==> config.mk <==
export PLATFORM = asap7
export DESIGN_NAME = display_capture_decoder
export DESIGN_NICKNAME = d
export VERILOG_FILES = /design/src/rtl/display_capture_decoder.sv
export SDC_FILE = /design/constraint.sdc
export NUM_CORES = 1
export LEC_CHECK = 0
export BUFFER_PORTS_ARGS = -buffer_cell BUFx2_ASAP7_75t_R
export CORE_ASPECT_RATIO = 1.4
export CORE_MARGIN = 1.2
export CORE_UTILIZATION = 44
export CORNER = BC
export DETAILED_ROUTE_END_ITERATION = 10
export PLACE_DENSITY_LB_ADDON = 0.1
export SLEW_MARGIN = 40
export SYNTH_ARGS = -nofsm -noshare
export SYNTH_HDL_FRONTEND = slang
export SYNTH_SLANG_ARGS = --single-unit
==> constraint.sdc <==
# times in ps, capacitances in fF
create_clock -name clk_scan -period 387 [get_ports clk_scan]
set_input_delay 38.7 -clock clk_scan [delete_from_list [all_inputs] [get_ports clk_scan]]
set_output_delay 38.7 -clock clk_scan [all_outputs]
set_load 0.5 [all_outputs]
==> src/rtl/display_capture_decoder.sv <==
// display_capture_decoder: samples the multiplexed 8-digit 7-segment bus,
// decodes segment patterns to digit codes, reassembles 4-slot scan frames
// and hands them to a consumer through a one-deep valid/ready buffer.
module display_capture_decoder #(
    parameter int unsigned BLANK_LIMIT = 4
) (
    input  logic        clk_scan,
    input  logic        rst,
    input  logic [7:0]  an,
    input  logic [7:0]  duan,
    input  logic [7:0]  duan1,
    input  logic        frame_ready,
    output logic        frame_valid,
    output logic [31:0] frame_digits,
    output logic [7:0]  frame_dp,
    output logic        frame_changed,
    output logic        seq_err,
    output logic        overrun,
    output logic        blanked
);

    localparam int unsigned DIG_W = 32;
    localparam int unsigned DP_W  = 8;
    localparam int unsigned CNT_W = 8;

    typedef enum logic [1:0] {
        IDLE = 2'd0,
        ASM1 = 2'd1,
        ASM2 = 2'd2,
        ASM3 = 2'd3
    } state_t;

    // Segment pattern (a..g) to digit code; unknown patterns map to 0xF.
    function automatic logic [3:0] seg_to_code(input logic [6:0] seg);
        logic [3:0] code;
        case (seg)
            7'h7E:   code = 4'h0;
            7'h30:   code = 4'h1;
            7'h6D:   code = 4'h2;
            7'h79:   code = 4'h3;
            7'h33:   code = 4'h4;
            7'h5B:   code = 4'h5;
            7'h5F:   code = 4'h6;
            7'h70:   code = 4'h7;
            7'h7F:   code = 4'h8;
            7'h7B:   code = 4'h9;
            7'h0E:   code = 4'hA;
            7'h01:   code = 4'hB;
            7'h00:   code = 4'hC;
            default: code = 4'hF;
        endcase
        return code;
    endfunction

    state_t             state_q, state_d;
    logic [DIG_W-1:0]   cap_digits_q, cap_digits_d;
    logic [DP_W-1:0]    cap_dp_q, cap_dp_d;
    logic               frame_valid_q, frame_valid_d;
    logic [DIG_W-1:0]   frame_digits_q, frame_digits_d;
    logic [DP_W-1:0]    frame_dp_q, frame_dp_d;
    logic               frame_changed_q, frame_changed_d;
    logic               seq_err_q, seq_err_d;
    logic               overrun_q, overrun_d;
    logic               blanked_q, blanked_d;
    logic [CNT_W-1:0]   blank_cnt_q, blank_cnt_d;
    logic [DIG_W-1:0]   ref_digits_q, ref_digits_d;
    logic [DP_W-1:0]    ref_dp_q, ref_dp_d;
    logic               ref_valid_q, ref_valid_d;

    logic               is_slot, is_dark, is_illegal;
    logic [1:0]         slot_idx;
    logic               capture, complete, accept;

    // Classify the anode pattern of the current sample.
    always_comb begin
        is_slot    = 1'b1;
        is_dark    = 1'b0;
        is_illegal = 1'b0;
        slot_idx   = 2'd0;
        case (an)
            8'b0001_0001: slot_idx = 2'd0;
            8'b0010_0010: slot_idx = 2'd1;
            8'b0100_0100: slot_idx = 2'd2;
            8'b1000_1000: slot_idx = 2'd3;
            8'b0000_0000: begin
                is_slot = 1'b0;
                is_dark = 1'b1;
            end
            default: begin
                is_slot    = 1'b0;
                is_illegal = 1'b1;
            end
        endcase
    end

    // Frame assembly FSM: next state, capture strobes and protocol errors.
    always_comb begin
        state_d   = state_q;
        seq_err_d = 1'b0;
        capture   = 1'b0;
        complete  = 1'b0;
        if (is_illegal) begin
            seq_err_d = 1'b1;
            state_d   = IDLE;
        end else if (is_dark) begin
            state_d = IDLE;
        end else if (is_slot) begin
            case (state_q)
                IDLE: begin
                    if (slot_idx == 2'd0) begin
                        capture = 1'b1;
                        state_d = ASM1;
                    end
                end
                default: begin
                    if (slot_idx == 2'(state_q)) begin
                        capture = 1'b1;
                        case (state_q)
                            ASM1:    state_d = ASM2;
                            ASM2:    state_d = ASM3;
                            default: begin
                                state_d  = IDLE;
                                complete = 1'b1;
                            end
                        endcase
                    end else begin
                        seq_err_d = 1'b1;
                        if (slot_idx == 2'd0) begin
                            capture = 1'b1;
                            state_d = ASM1;
                        end else begin
                            state_d = IDLE;
                        end
                    end
                end
            endcase
        end
    end

    // Merge the decoded slot pair into the partial frame.
    always_comb begin
        cap_digits_d = cap_digits_q;
        cap_dp_d     = cap_dp_q;
        if (capture) begin
            cap_digits_d[{1'b0, slot_idx, 2'b00} +: 4] = seg_to_code(duan[6:0]);
            cap_digits_d[{1'b1, slot_idx, 2'b00} +: 4] = seg_to_code(duan1[6:0]);
            cap_dp_d[{1'b0, slot_idx}]                 = duan[7];
            cap_dp_d[{1'b1, slot_idx}]                 = duan1[7];
        end
    end

    // Output buffer, delivered-frame reference and blank detection.
    always_comb begin
        logic [DIG_W-1:0] ref_digits_eff;
        logic [DP_W-1:0]  ref_dp_eff;
        logic             ref_valid_eff;

        accept          = frame_valid_q & frame_ready;
        frame_valid_d   = frame_valid_q;
        frame_digits_d  = frame_digits_q;
        frame_dp_d      = frame_dp_q;
        frame_changed_d = frame_changed_q;
        overrun_d       = overrun_q;
        ref_digits_d    = ref_digits_q;
        ref_dp_d        = ref_dp_q;
        ref_valid_d     = ref_valid_q;

        // A frame consumed on this edge is the reference for one loaded on it.
        if (accept) begin
            ref_digits_d = frame_digits_q;
            ref_dp_d     = frame_dp_q;
            ref_valid_d  = 1'b1;
        end
        ref_digits_eff = ref_digits_d;
        ref_dp_eff     = ref_dp_d;
        ref_valid_eff  = ref_valid_d;

        if (complete) begin
            frame_valid_d   = 1'b1;
            frame_digits_d  = cap_digits_d;
            frame_dp_d      = cap_dp_d;
            frame_changed_d = !ref_valid_eff ||
                              ({cap_digits_d, cap_dp_d} != {ref_digits_eff, ref_dp_eff});
            if (frame_valid_q && !frame_ready) begin
                overrun_d = 1'b1;
            end
        end else if (accept) begin
            frame_valid_d = 1'b0;
        end

        if (is_dark) begin
            blank_cnt_d = (blank_cnt_q == {CNT_W{1'b1}}) ? blank_cnt_q : blank_cnt_q + CNT_W'(1);
            blanked_d   = (blank_cnt_d >= CNT_W'(BLANK_LIMIT));
        end else begin
            blank_cnt_d = '0;
            blanked_d   = 1'b0;
        end
    end

    // State and output registers.
    always_ff @(posedge clk_scan or posedge rst) begin
        if (rst) begin
            state_q         <= IDLE;
            cap_digits_q    <= '0;
            cap_dp_q        <= '0;
            frame_valid_q   <= 1'b0;
            frame_digits_q  <= '0;
            frame_dp_q      <= '0;
            frame_changed_q <= 1'b0;
            seq_err_q       <= 1'b0;
            overrun_q       <= 1'b0;
            blanked_q       <= 1'b0;
            blank_cnt_q     <= '0;
            ref_digits_q    <= '0;
            ref_dp_q        <= '0;
            ref_valid_q     <= 1'b0;
        end else begin
            state_q         <= state_d;
            cap_digits_q    <= cap_digits_d;
            cap_dp_q        <= cap_dp_d;
            frame_valid_q   <= frame_valid_d;
            frame_digits_q  <= frame_digits_d;
            frame_dp_q      <= frame_dp_d;
            frame_changed_q <= frame_changed_d;
            seq_err_q       <= seq_err_d;
            overrun_q       <= overrun_d;
            blanked_q       <= blanked_d;
            blank_cnt_q     <= blank_cnt_d;
            ref_digits_q    <= ref_digits_d;
            ref_dp_q        <= ref_dp_d;
            ref_valid_q     <= ref_valid_d;
        end
    end

    assign frame_valid   = frame_valid_q;
    assign frame_digits  = frame_digits_q;
    assign frame_dp      = frame_dp_q;
    assign frame_changed = frame_changed_q;
    assign seq_err       = seq_err_q;
    assign overrun       = overrun_q;
    assign blanked       = blanked_q;

endmodule
---- Yosys cells after proc, flatten, opt, wreduce, memory -nomap -nowiden ----
Cells that the tools add are included.
cells by class
  $add $sub $neg .......................... 3
  $lt $le $gt $ge ......................... 5
  equality and inequality tests ........... 35
  shifts and indexed selects .............. 4
  multiplexer cells ....................... 50
  bitwise gates (word level) .............. 1
  reductions and logical operators ........ 17
operators by type and width
  operator                                              count
  equality test 7 bit, second input constant            16
  case mux 4 bit (13 select lines)                      2
  bitwise mux 32 bit                                    2
  two-way mux 32 bit                                    2
  variable shift 4 x 7 -> 32 bit, first input constant  2
  indexed part select 4 x 7 -> 32 bit                   2
  != test 40 bit                                        1
  two-way mux 8 bit                                     4
  equality test 7 x 6 -> 1 bit, second input constant   4
  two-way mux 1 bit                                     26
  bitwise mux 8 bit                                     2
  equality test 8 bit, second input constant            2
  equality test 7 x 1 -> 1 bit, second input constant   2
  equality test 7 x 4 -> 1 bit, second input constant   2
  zero test 7 bit                                       2
  two-way mux 2 bit                                     6
  adder 8 x 1 -> 8 bit, second input constant           1
  equality test 8 x 5 -> 1 bit, second input constant   1
  equality test 8 x 6 -> 1 bit, second input constant   1
  equality test 8 x 7 -> 1 bit, second input constant   1
  >= comparator 8 x 3 -> 1 bit, second input constant   1
  zero test 8 bit                                       1
  two-way mux 4 bit                                     2
  negator 4 -> 7 bit                                    1
  other kinds (23)                                      29
storage, ports and cells
  flip-flop bits (word level) ............. 136
  input bits .............................. 27
  output and inout bits ................... 45
  word-level logic and storage cells ...... 129

---- Longest topological paths before layout ----
Gate-level depths: netlist (run 1).
  word-level depth ........................ 16
  depth in mapped cells ................... 12

---- Worst setup path before layout (run 1) ----
Ideal clock, no wire load.
  kind .................................... input to register
  start ................................... input port duan[1]
  end ..................................... register frame_changed_q, in the netlist frame_changed
  arrival ................................. 304.0 ps
  data required time ...................... 381.7 ps
  path slack .............................. 77.7 ps
  stages .................................. 12
  path buffers ............................ 2
  cells stage by stage .................... BUFx2 OR4x1 OR4x1 NAND2x1 OR4x1 BUFx3 XNOR2x2 AO221x1 AO221x1 OR5x1 OR4x1 OA22x2
on the way
  longest elaborated chain between the ends .. 9
RTL lines
  item                                                        RTL line  RTL
  start: declaration                                          10        input logic [7:0] duan,
  equality test 7 x 1 -> 1 bit, or another cell as far along  36        case (seg)
  case mux 4 bit (13 select lines) *                          36
  two-way mux 4 bit *                                         144       if (capture) begin
  indexed part select 4 x 7 -> 32 bit *                       145       cap_digits_d[{1'b0, slot_idx, 2'b00} +: 4] = seg_to_code(duan[6:0]);
  bitwise mux 32 bit *                                        145
  bitwise mux 32 bit *                                        146       cap_digits_d[{1'b1, slot_idx, 2'b00} +: 4] = seg_to_code(duan1[6:0]);
  two-way mux 32 bit *                                        144
  != test 40 bit *                                            183       ({cap_digits_d, cap_dp_d} != {ref_digits_eff, ref_dp_eff});
  logical OR 1 bit *                                          182       frame_changed_d = !ref_valid_eff ||
  end signal: assignment                                      224       frame_changed_q <= frame_changed_d;
  end: declaration                                            61        logic frame_changed_q, frame_changed_d;
Mark *: on every way between the ends. The rest lies on a longest branch, timed or not. The select of a mux whose other input is x is not followed.
A chain may end at the register's enable or synchronous reset.

---- Worst setup path after layout (run 1) ----
  start ................................... register frame_valid_q, in the netlist frame_valid
  end ..................................... register frame_changed_q, in the netlist frame_changed
on the way
  longest elaborated chain between the ends .. 4
RTL lines
  item                        RTL line  RTL
  start: declaration          58        logic frame_valid_q, frame_valid_d;
  start signal: assignment    221       frame_valid_q <= frame_valid_d;
  bitwise AND 1 bit           158       accept = frame_valid_q & frame_ready;
  two-way mux 32 bit          169       if (accept) begin
  named net ref_digits_d[29]  66        logic [DIG_W-1:0] ref_digits_q, ref_digits_d;
  != test 40 bit              183
  logical OR 1 bit            182
The timed path passes the listed nets, and every way through them passes these cells.

==> summary.md, run 1 <==
| Metric | Value |
|---|---|
| Status | `complete, no violations` |
| Worst endpoint required time | `~440 ps` |
| Area of the placeable core | `around 240 µm²` |
| Final weighted congestion of routability-driven global placement | `between 0.5 and 0.6` |
| Post-place setup slack | `40.7 ps` |
| Count of standard-cell rows | `67` |
| Setup slack of the most critical reg-to-reg path | `about 56 ps` |
| Initial standard-cell utilization of the core | `approximately 45%` |
| Total M4 wirelength after detailed routing | `around 130 µm` |
| Fraction of layout instances using a drive strength above 1 | `34.7%` |
| Total iterations of the first detailed-routing run | `3` |
| Worst relative slew slack | `about three quarters` |
| Sink count of the clock tree | `136` |
| Iter 0 DRT Violations | `about 150` |
| Post-detail-place hpwl | `1.61 mm` |
| Wire length on M3 | `around 1.2 mm` |
| Capture endpoint of the worst hold path | `frame_dp[3]` |
| Ratio of final minimum period to clock period | `approximately 85%` |
| Part of the total power dissipated in the clock network | `between 50 and 60%` |
| Pin slew with the least headroom to its limit | `between 70 and 80 ps` |
| Average wire per standard cell | `just over 2 µm` |
| Worst EP arrival | `388 ps` |
| I/O Pins | `72` |
| Proportion of power drawn by combinational gates | `7.4%` |
| Maxcap violations | `0` |
| # setup viols final | `0` |
| Class of the most critical hold timing path | `in -> reg` |
| Port Buffers | `71` |
| Achievable Freq | `3020 MHz` |
| Via density per instance | `around 6.7` |
| Grt ovf | `0` |
| Number of cells traversed by the worst register-to-register path | `11` |
| Global-route wire length before repair | `~3.5 mm` |
| Resized cells post-CTS | `0` |
| RSZ-0062 raised after global routing | `false` |
| Area fraction of the dominant cell type after synthesis | `48.7%` |
| Max clock buf depth | `2` |
| Sum of negative setup slack | `0 ps` |
| Origin of the worst min-delay path | `duan[7]` |
| Cell area after technology mapping | `~110 µm²` |
| Average cell area after synthesis | `~0.15 µm²` |
| Critical path start-end classification | `reg -> reg` |
| Worst supply voltage drop on vdd | `between 3 and 4 mV` |
| Antenna diode count | `0` |
| Most area-hungry cell type in the Yosys netlist | `DFFASRHQNx1` |
| Post-detailed-route count of antenna-violating nets | `0` |
| Crit path launch type | `register` |
| Top post-synthesis cells by count | `136 x DFFASRHQNx1, 113 x NAND2x1, 103 x OA21x2` |
| Main area contributors after synthesis | `DFFASRHQNx1 49%, OA21x2 9.9%, NAND2x1 9.3%, INVx1 3.1%, XOR2x2 2.9%` |
| PwrDens | `around 9000 nW/µm²` |
| Static leakage power | `approximately 78 nW` |
| Net Switching | `around 0.28 mW` |
| Gate count of the mapped netlist | `approximately 700` |
| CTS root buf | `BUFx4` |
| Via count of the first global-routing pass | `between 6k and 7k` |
| Number of hold violations in the final report | `0` |
| Minimum period implied by the final worst setup slack | `between 300 and 400 ps` |
| Number of cells on the worst hold path | `3` |
| CTS H-Tree Depth | `4` |
| Largest fanout on the critical path | `29` |
| Clock buffer count from CTS | `17` |
| Detailed Route WL | `about 2.2 mm` |
| Top layer in use | `M5` |
| Switch share | `~25%` |
| Overall die area | `322 µm²` |
| Dominant cell by count in the synthesized netlist | `DFFASRHQNx1` |
| Relative area change from synthesis to final layout | `18.8%` |
| Leading register cell type out of synthesis | `DFFASRHQNx1` |
| Length of routed wiring on M2 | `about 830 µm` |
| Final-stage net count | `936` |
| Die H | `slightly above 20 µm` |
| Seq pwr share | `between 30% and 40%` |
| Seq/Total Area, Yosys | `48.7%` |
| Die Wd | `15.5 µm` |
| Clock input transition at the sequential cells of the worst setup and hold paths | `roughly 12 ps` |
| Clk Latency, worst-skew pair | `around 65 ps` |
| Endpoint class of the critical path | `register` |
| Pin count of the biggest net entering global routing | `72` |
| Share of flip-flops with an asynchronous set or reset | `between 90% and 100%` |
| DRC | `0` |
| Max-slew violation total from the final report | `0` |
| Clock tree from TritonCTS | `built` |
| Vias after detailed routing | `roughly 7.1k` |
| Worst reg2reg path startpoint | `frame_valid` |
| Crit Reg-Reg Endpoint | `frame_changed` |
| Warnings from Yosys | `1` |
| Post-synthesis register bit count | `approximately 140` |
| Fill count | `1,223` |
| Gr usage total | `under 10%` |
| Setup Skew | `6.17 ps` |
| PnR worst setup slack | `about 56 ps` |
| Distinct cells, synth | `43` |
| Internal cell power | `~0.84 mW` |
==> placed cells by master (no fill, tap or decap), types with 3 or more instances in the layout <==
cell         Yosys  layout
DFFASRHQNx1    136     136
TIEHIx1          1     136
NAND2x1        113     112
OA21x2         103     103
BUFx2           32      78
INVx1           76      75
OR3x1           20      20
AND2x2          19      19
XOR2x2          19      19
AND3x1          16      16
BUFx10           0      16
AOI21x1         15      15
XNOR2x2         15      15
AO21x1          14      14
OR4x1           13      13
NOR2x1          12      12
AND4x1          11      11
BUFx3            4      11
OAI21x1         10      10
OR5x1            9       8
OR4x2            7       7
OR2x2            7       7
AND5x1           7       7
BUFx12           0       6
NOR3x1           5       5
OA31x2           4       4
OA211x2          4       4
INVx3            0       4
AO21x2           3       3
NAND3x1          3       3
AO32x1           3       3
INVx5            0       3
BUFx6f           4       3
==> logic make-up after synthesis <==
logic type	Yosys count	synth area share (%)
AOI/OAI and AO/OA	167	17.5
xor gates and xnor gates	35	5.32
buffers and inverters	116	6.23
DFF	136	48.7
other	1	0.0414
and+or+nand+nor	247	22.2
==> critical path, cell delays in order, from the launching register on <==
cell,delay (ps)
DFFASRHQNx1,49
INVx1,24
NAND2x2,28
BUFx6f,30
BUFx3,31
NAND2x1,11
OA21x2,18
XOR2x2,19
OR5x1,26
OR5x1,28
OR4x1,27
OA22x2,19
==> power groups by stage <==
| stage | Sequential, mW | Clock, mW | Combinational (mW) |
|---|---|---|---|
| 2_1_floorplan | 0.453 | 0 | 0.0611 |
| 6_report | 0.436 | 0.596 | 0.0821 |
| 3_3_place_gp | 0.446 | 0 | 0.0766 |
| 5_1_grt | 0.435 | 0.620 | 0.0869 |
| 3_5_place_dp | 0.446 | 0 | 0.0775 |
| 4_1_cts | 0.436 | 0.601 | 0.0786 |
==> how the worst max path moves through the flow <==
| stage | startpoint | to | cells after the start |
|---|---|---|---|
| global route | frame_valid | frame_changed | 11 |
| finish | frame_valid | frame_changed | 11 |
| CTS | frame_valid | frame_changed | 11 |
| floorplan | duan[1] | frame_changed | 12 |
| global placement | an[7] | frame_changed | 11 |
| detailed placement | an[2] | frame_changed | 11 |
==> cell type report <==
cell class | instances | area [µm²] | share of cell area [%]
Sequential cell | 136 | 51.6 | 41.0
Inverter | 76 | 3.35 | 2.67
Clock inverter | 7 | 0.612 | 0.487
Timing Repair Buffer | 93 | 7.65 | 6.09
Clock buffer | 25 | 5.02 | 3.99
Tie cell | 136 | 5.95 | 4.73
Tap cell | 134 | 3.91 | 3.11
Multi-Input combinational cell | 449 | 47.7 | 37.9
==> flip-flops by register name, indices dropped and copies added, names as in the netlist <==
| register | count |
|---|---|
| ref_dp_q | 8 |
| frame_valid | 1 |
| frame_digits | 32 |
| ref_digits_q | 32 |
| blank_cnt_q | 8 |
| ref_valid_q | 1 |
| blanked | 1 |
| state_q | 2 |
| frame_changed | 1 |
| seq_err | 1 |
| cap_dp_q | 8 |
| frame_dp | 8 |
| cap_digits_q | 32 |
| overrun | 1 |
==> per-layer routing <==
layer | GRT usage (%) | vias up
M5 | 2.07 | 0
M7 | 0 | -
M2 | 18.8 | 4104
M3 | 18.0 | 335
M4 | 2.13 | 49
M1 | - | 2632
M6 | 0 | 0
==> through the flow <==
step           area, µm²  hold WS (ps)  instances  utilization, %  power (mW)
5_1_grt              126          4.68       1056            53.4        1.14
6_report             126          5.55       1056            53.4        1.11
3_5_place_dp         119          37.3       1016            50.5       0.524
2_1_floorplan        112          34.4        837               -       0.514
3_3_place_gp         119          37.2       1016            50.5       0.523
4_1_cts              125          6.00       1052            53.1        1.12
==> timing repair <==
item / in CTS / in global routing
endpoints found under the hold margin: 8 / 15
hold buffers: 4 / 2
setup buffers: 0 / 0
Power figures use the tool's default switching activity.
==> run 2, diff against run 1 <==
Settings changed: CORE_MARGIN 1.2 to 1, PLACE_DENSITY from default to 0.63, PLACE_DENSITY_LB_ADDON 0.1 to default.
==> summary.md, run 2 (synthesized netlist as in run 1, its figures left out) <==
| Metric | Value |
|---|---|
| Status | `complete, no violations` |
| Clock buffer count from CTS | `17` |
| Crit path launch type | `register` |
| Die H | `between 20 and 25 µm` |
| Relative area change from synthesis to final layout | `17.5%` |
| Resized cells post-CTS | `0` |
| # setup viols final | `0` |
| Sink count of the clock tree | `roughly 140` |
| Iter 0 DRT Violations | `between 100 and 150` |
| Count of buffers added by post-CTS timing repair for setup | `0` |
| Clock tree from TritonCTS | `built` |
| Critical path start-end classification | `reg -> reg` |
| Clock input transition at the sequential cells of the worst setup and hold paths | `roughly 11 ps` |
| Static leakage power | `approximately 76 nW` |
| CTS H-Tree Depth | `4` |
| Final weighted congestion of routability-driven global placement | `between 0.5 and 0.6` |
| Global-route wire length before repair | `3.23 mm` |
| Class of the most critical hold timing path | `in -> async` |
| RSZ-0062 raised after global routing | `false` |
| Finished Cell Area | `124 µm²` |
| Gr usage total | `under 10%` |
| Worst endpoint required time | `between 400 and 500 ps` |
| Area of the placeable core | `roughly 240 µm²` |
| Grt ovf | `0` |
| Final-stage net count | `slightly above 900` |
| M3 Usage GRT | `around 18%` |
| Worst reg2reg path startpoint | `frame_valid` |
| Post-detailed-route count of antenna-violating nets | `0` |
| Count of placed standard cells including taps | `1,014` |
| End-of-flow core utilization | `a little over half` |
| Setup slack of the most critical reg-to-reg path | `about 62 ps` |
| PwrDens | `between 8000 and 9000 nW/µm²` |
| Setup Skew | `4.08 ps` |
| Minimum period implied by the final worst setup slack | `325 ps` |
| Initial standard-cell utilization of the core | `44.7%` |
| Antenna diode count | `0` |
| Max-slew violation total from the final report | `0` |
| Fill count | `approximately 1.3k` |
| Placed Area | `between 100 and 150 µm²` |
| Achievable Freq | `slightly above 3000 MHz` |
| Worst supply voltage drop on vdd | `3.20 mV` |
| Worst relative slew slack | `between 50% and 60%` |
| Commonest cells after routing, fill and taps aside | `136 x DFFASRHQNx1, 136 x TIEHIx1, 112 x NAND2x1` |
| Endpoint class of the critical path | `register` |
| GR Util M4 | `2.29%` |
| I/O Pins | `72` |
| PnR worst setup slack | `between 60 and 70 ps` |
| Overall die area | `just over 300 µm²` |
| Largest fanout on the critical path | `32` |
| Ratio of final minimum period to clock period | `between 80 and 90%` |
| Pin count of the biggest net entering global routing | `55` |
| DRC | `0` |
| Detailed Route WL | `between 2 and 2.5 mm` |
| Worst EP arrival | `381 ps` |
| Post-place setup slack | `42.2 ps` |
| Non-filler instance count after layout | `about 1.1k` |
| Sum of negative setup slack | `0 ps` |
| Count of standard-cell rows | `67` |
| CTS root buf | `BUFx4` |
| Total iterations of the first detailed-routing run | `4` |
| Fraction of layout instances using a drive strength above 1 | `34.4%` |
| Crit Reg-Reg Endpoint | `frame_changed` |
| GR M2 Demand/Resource | `18.1%` |
| Routing layer with the top usage in global route | `M2` |
| Maxcap violations | `0` |
| Average wire per standard cell | `1.92 µm` |
| Power consumption | `roughly 1.1 mW` |
| Minimum hold slack | `approximately 5.6 ps` |
| Number of cells traversed by the worst register-to-register path | `10` |
| Vias after detailed routing | `around 7.0k` |
| Post-detail-place hpwl | `~1.5 mm` |
| Port Buffers | `71` |
| Max clock buf depth | `2` |
| Die Wd | `approximately 15 µm` |
| Via count of the first global-routing pass | `between 6k and 7k` |
| Number of hold violations in the final report | `0` |
| Via density per instance | `6.67` |
| Number of buffers added to fix hold violations after cts | `5` |
| Pin slew with the least headroom to its limit | `137 ps` |
| Clk Latency, worst-skew pair | `63 ps` |
-- run 2: cell types whose count changed in the layout (fill, tap and decap cells not counted) --
cell     change
BUFx12       -3
BUFx16f      -2
BUFx2        -2
BUFx3        -2
BUFx8        -1
INVx3        +2
INVx4        +2
INVx5        +1
-- run 2: how the worst max path moves through the flow --
stage | startpoint | end | slack [ps] | cells past startpoint
after CTS | state_q[1] | frame_changed | 64 | 10
after detailed placement | an[1] | frame_changed | 42 | 11
after floorplan | duan[1] | frame_changed | 78 | 12
after global placement | an[2] | frame_changed | 44 | 11
after global routing | frame_valid | frame_changed | 54 | 9
final | frame_valid | frame_changed | 62 | 10
-- run 2: report_power, final --
group,switching (mW),total [mW],internal [mW]
sequential,0.00166,0.436,0.434
clock,0.232,0.546,0.314
combinational,0.0529,0.0790,0.0261
-- run 2: critical path: stages (launching register included) --
cell and delay (ps):
DFFASRHQNx1 48, INVx1 24, NAND2x2 30, BUFx6f 30, NAND2x1 16, OA21x2 20, XOR2x2 20, OR5x1 34
OR5x1 30, OR4x1 27, OA22x2 19
-- run 2: metal layers --
| layer | vias to the layer above | wire length (µm) |
|---|---|---|
| M6 | 0 | 0 |
| M2 | 4005 | 741 |
| M5 | 0 | 49 |
| M3 | 333 | 1090 |
| M7 | - | 0 |
| M4 | 55 | 139 |
| M1 | 2621 | - |
-- run 2: area by class of cell --
type | instances | area, µm² | area share (%)
Clock buffer | 20 | 4.07 | 3.27
Clock inverter | 12 | 1.04 | 0.833
Inverter | 76 | 3.35 | 2.70
Multi-Input combinational cell | 449 | 47.7 | 38.3
Sequential cell | 136 | 51.6 | 41.5
Tap cell | 134 | 3.91 | 3.14
Tie cell | 136 | 5.95 | 4.79
Timing Repair Buffer | 88 | 6.77 | 5.44
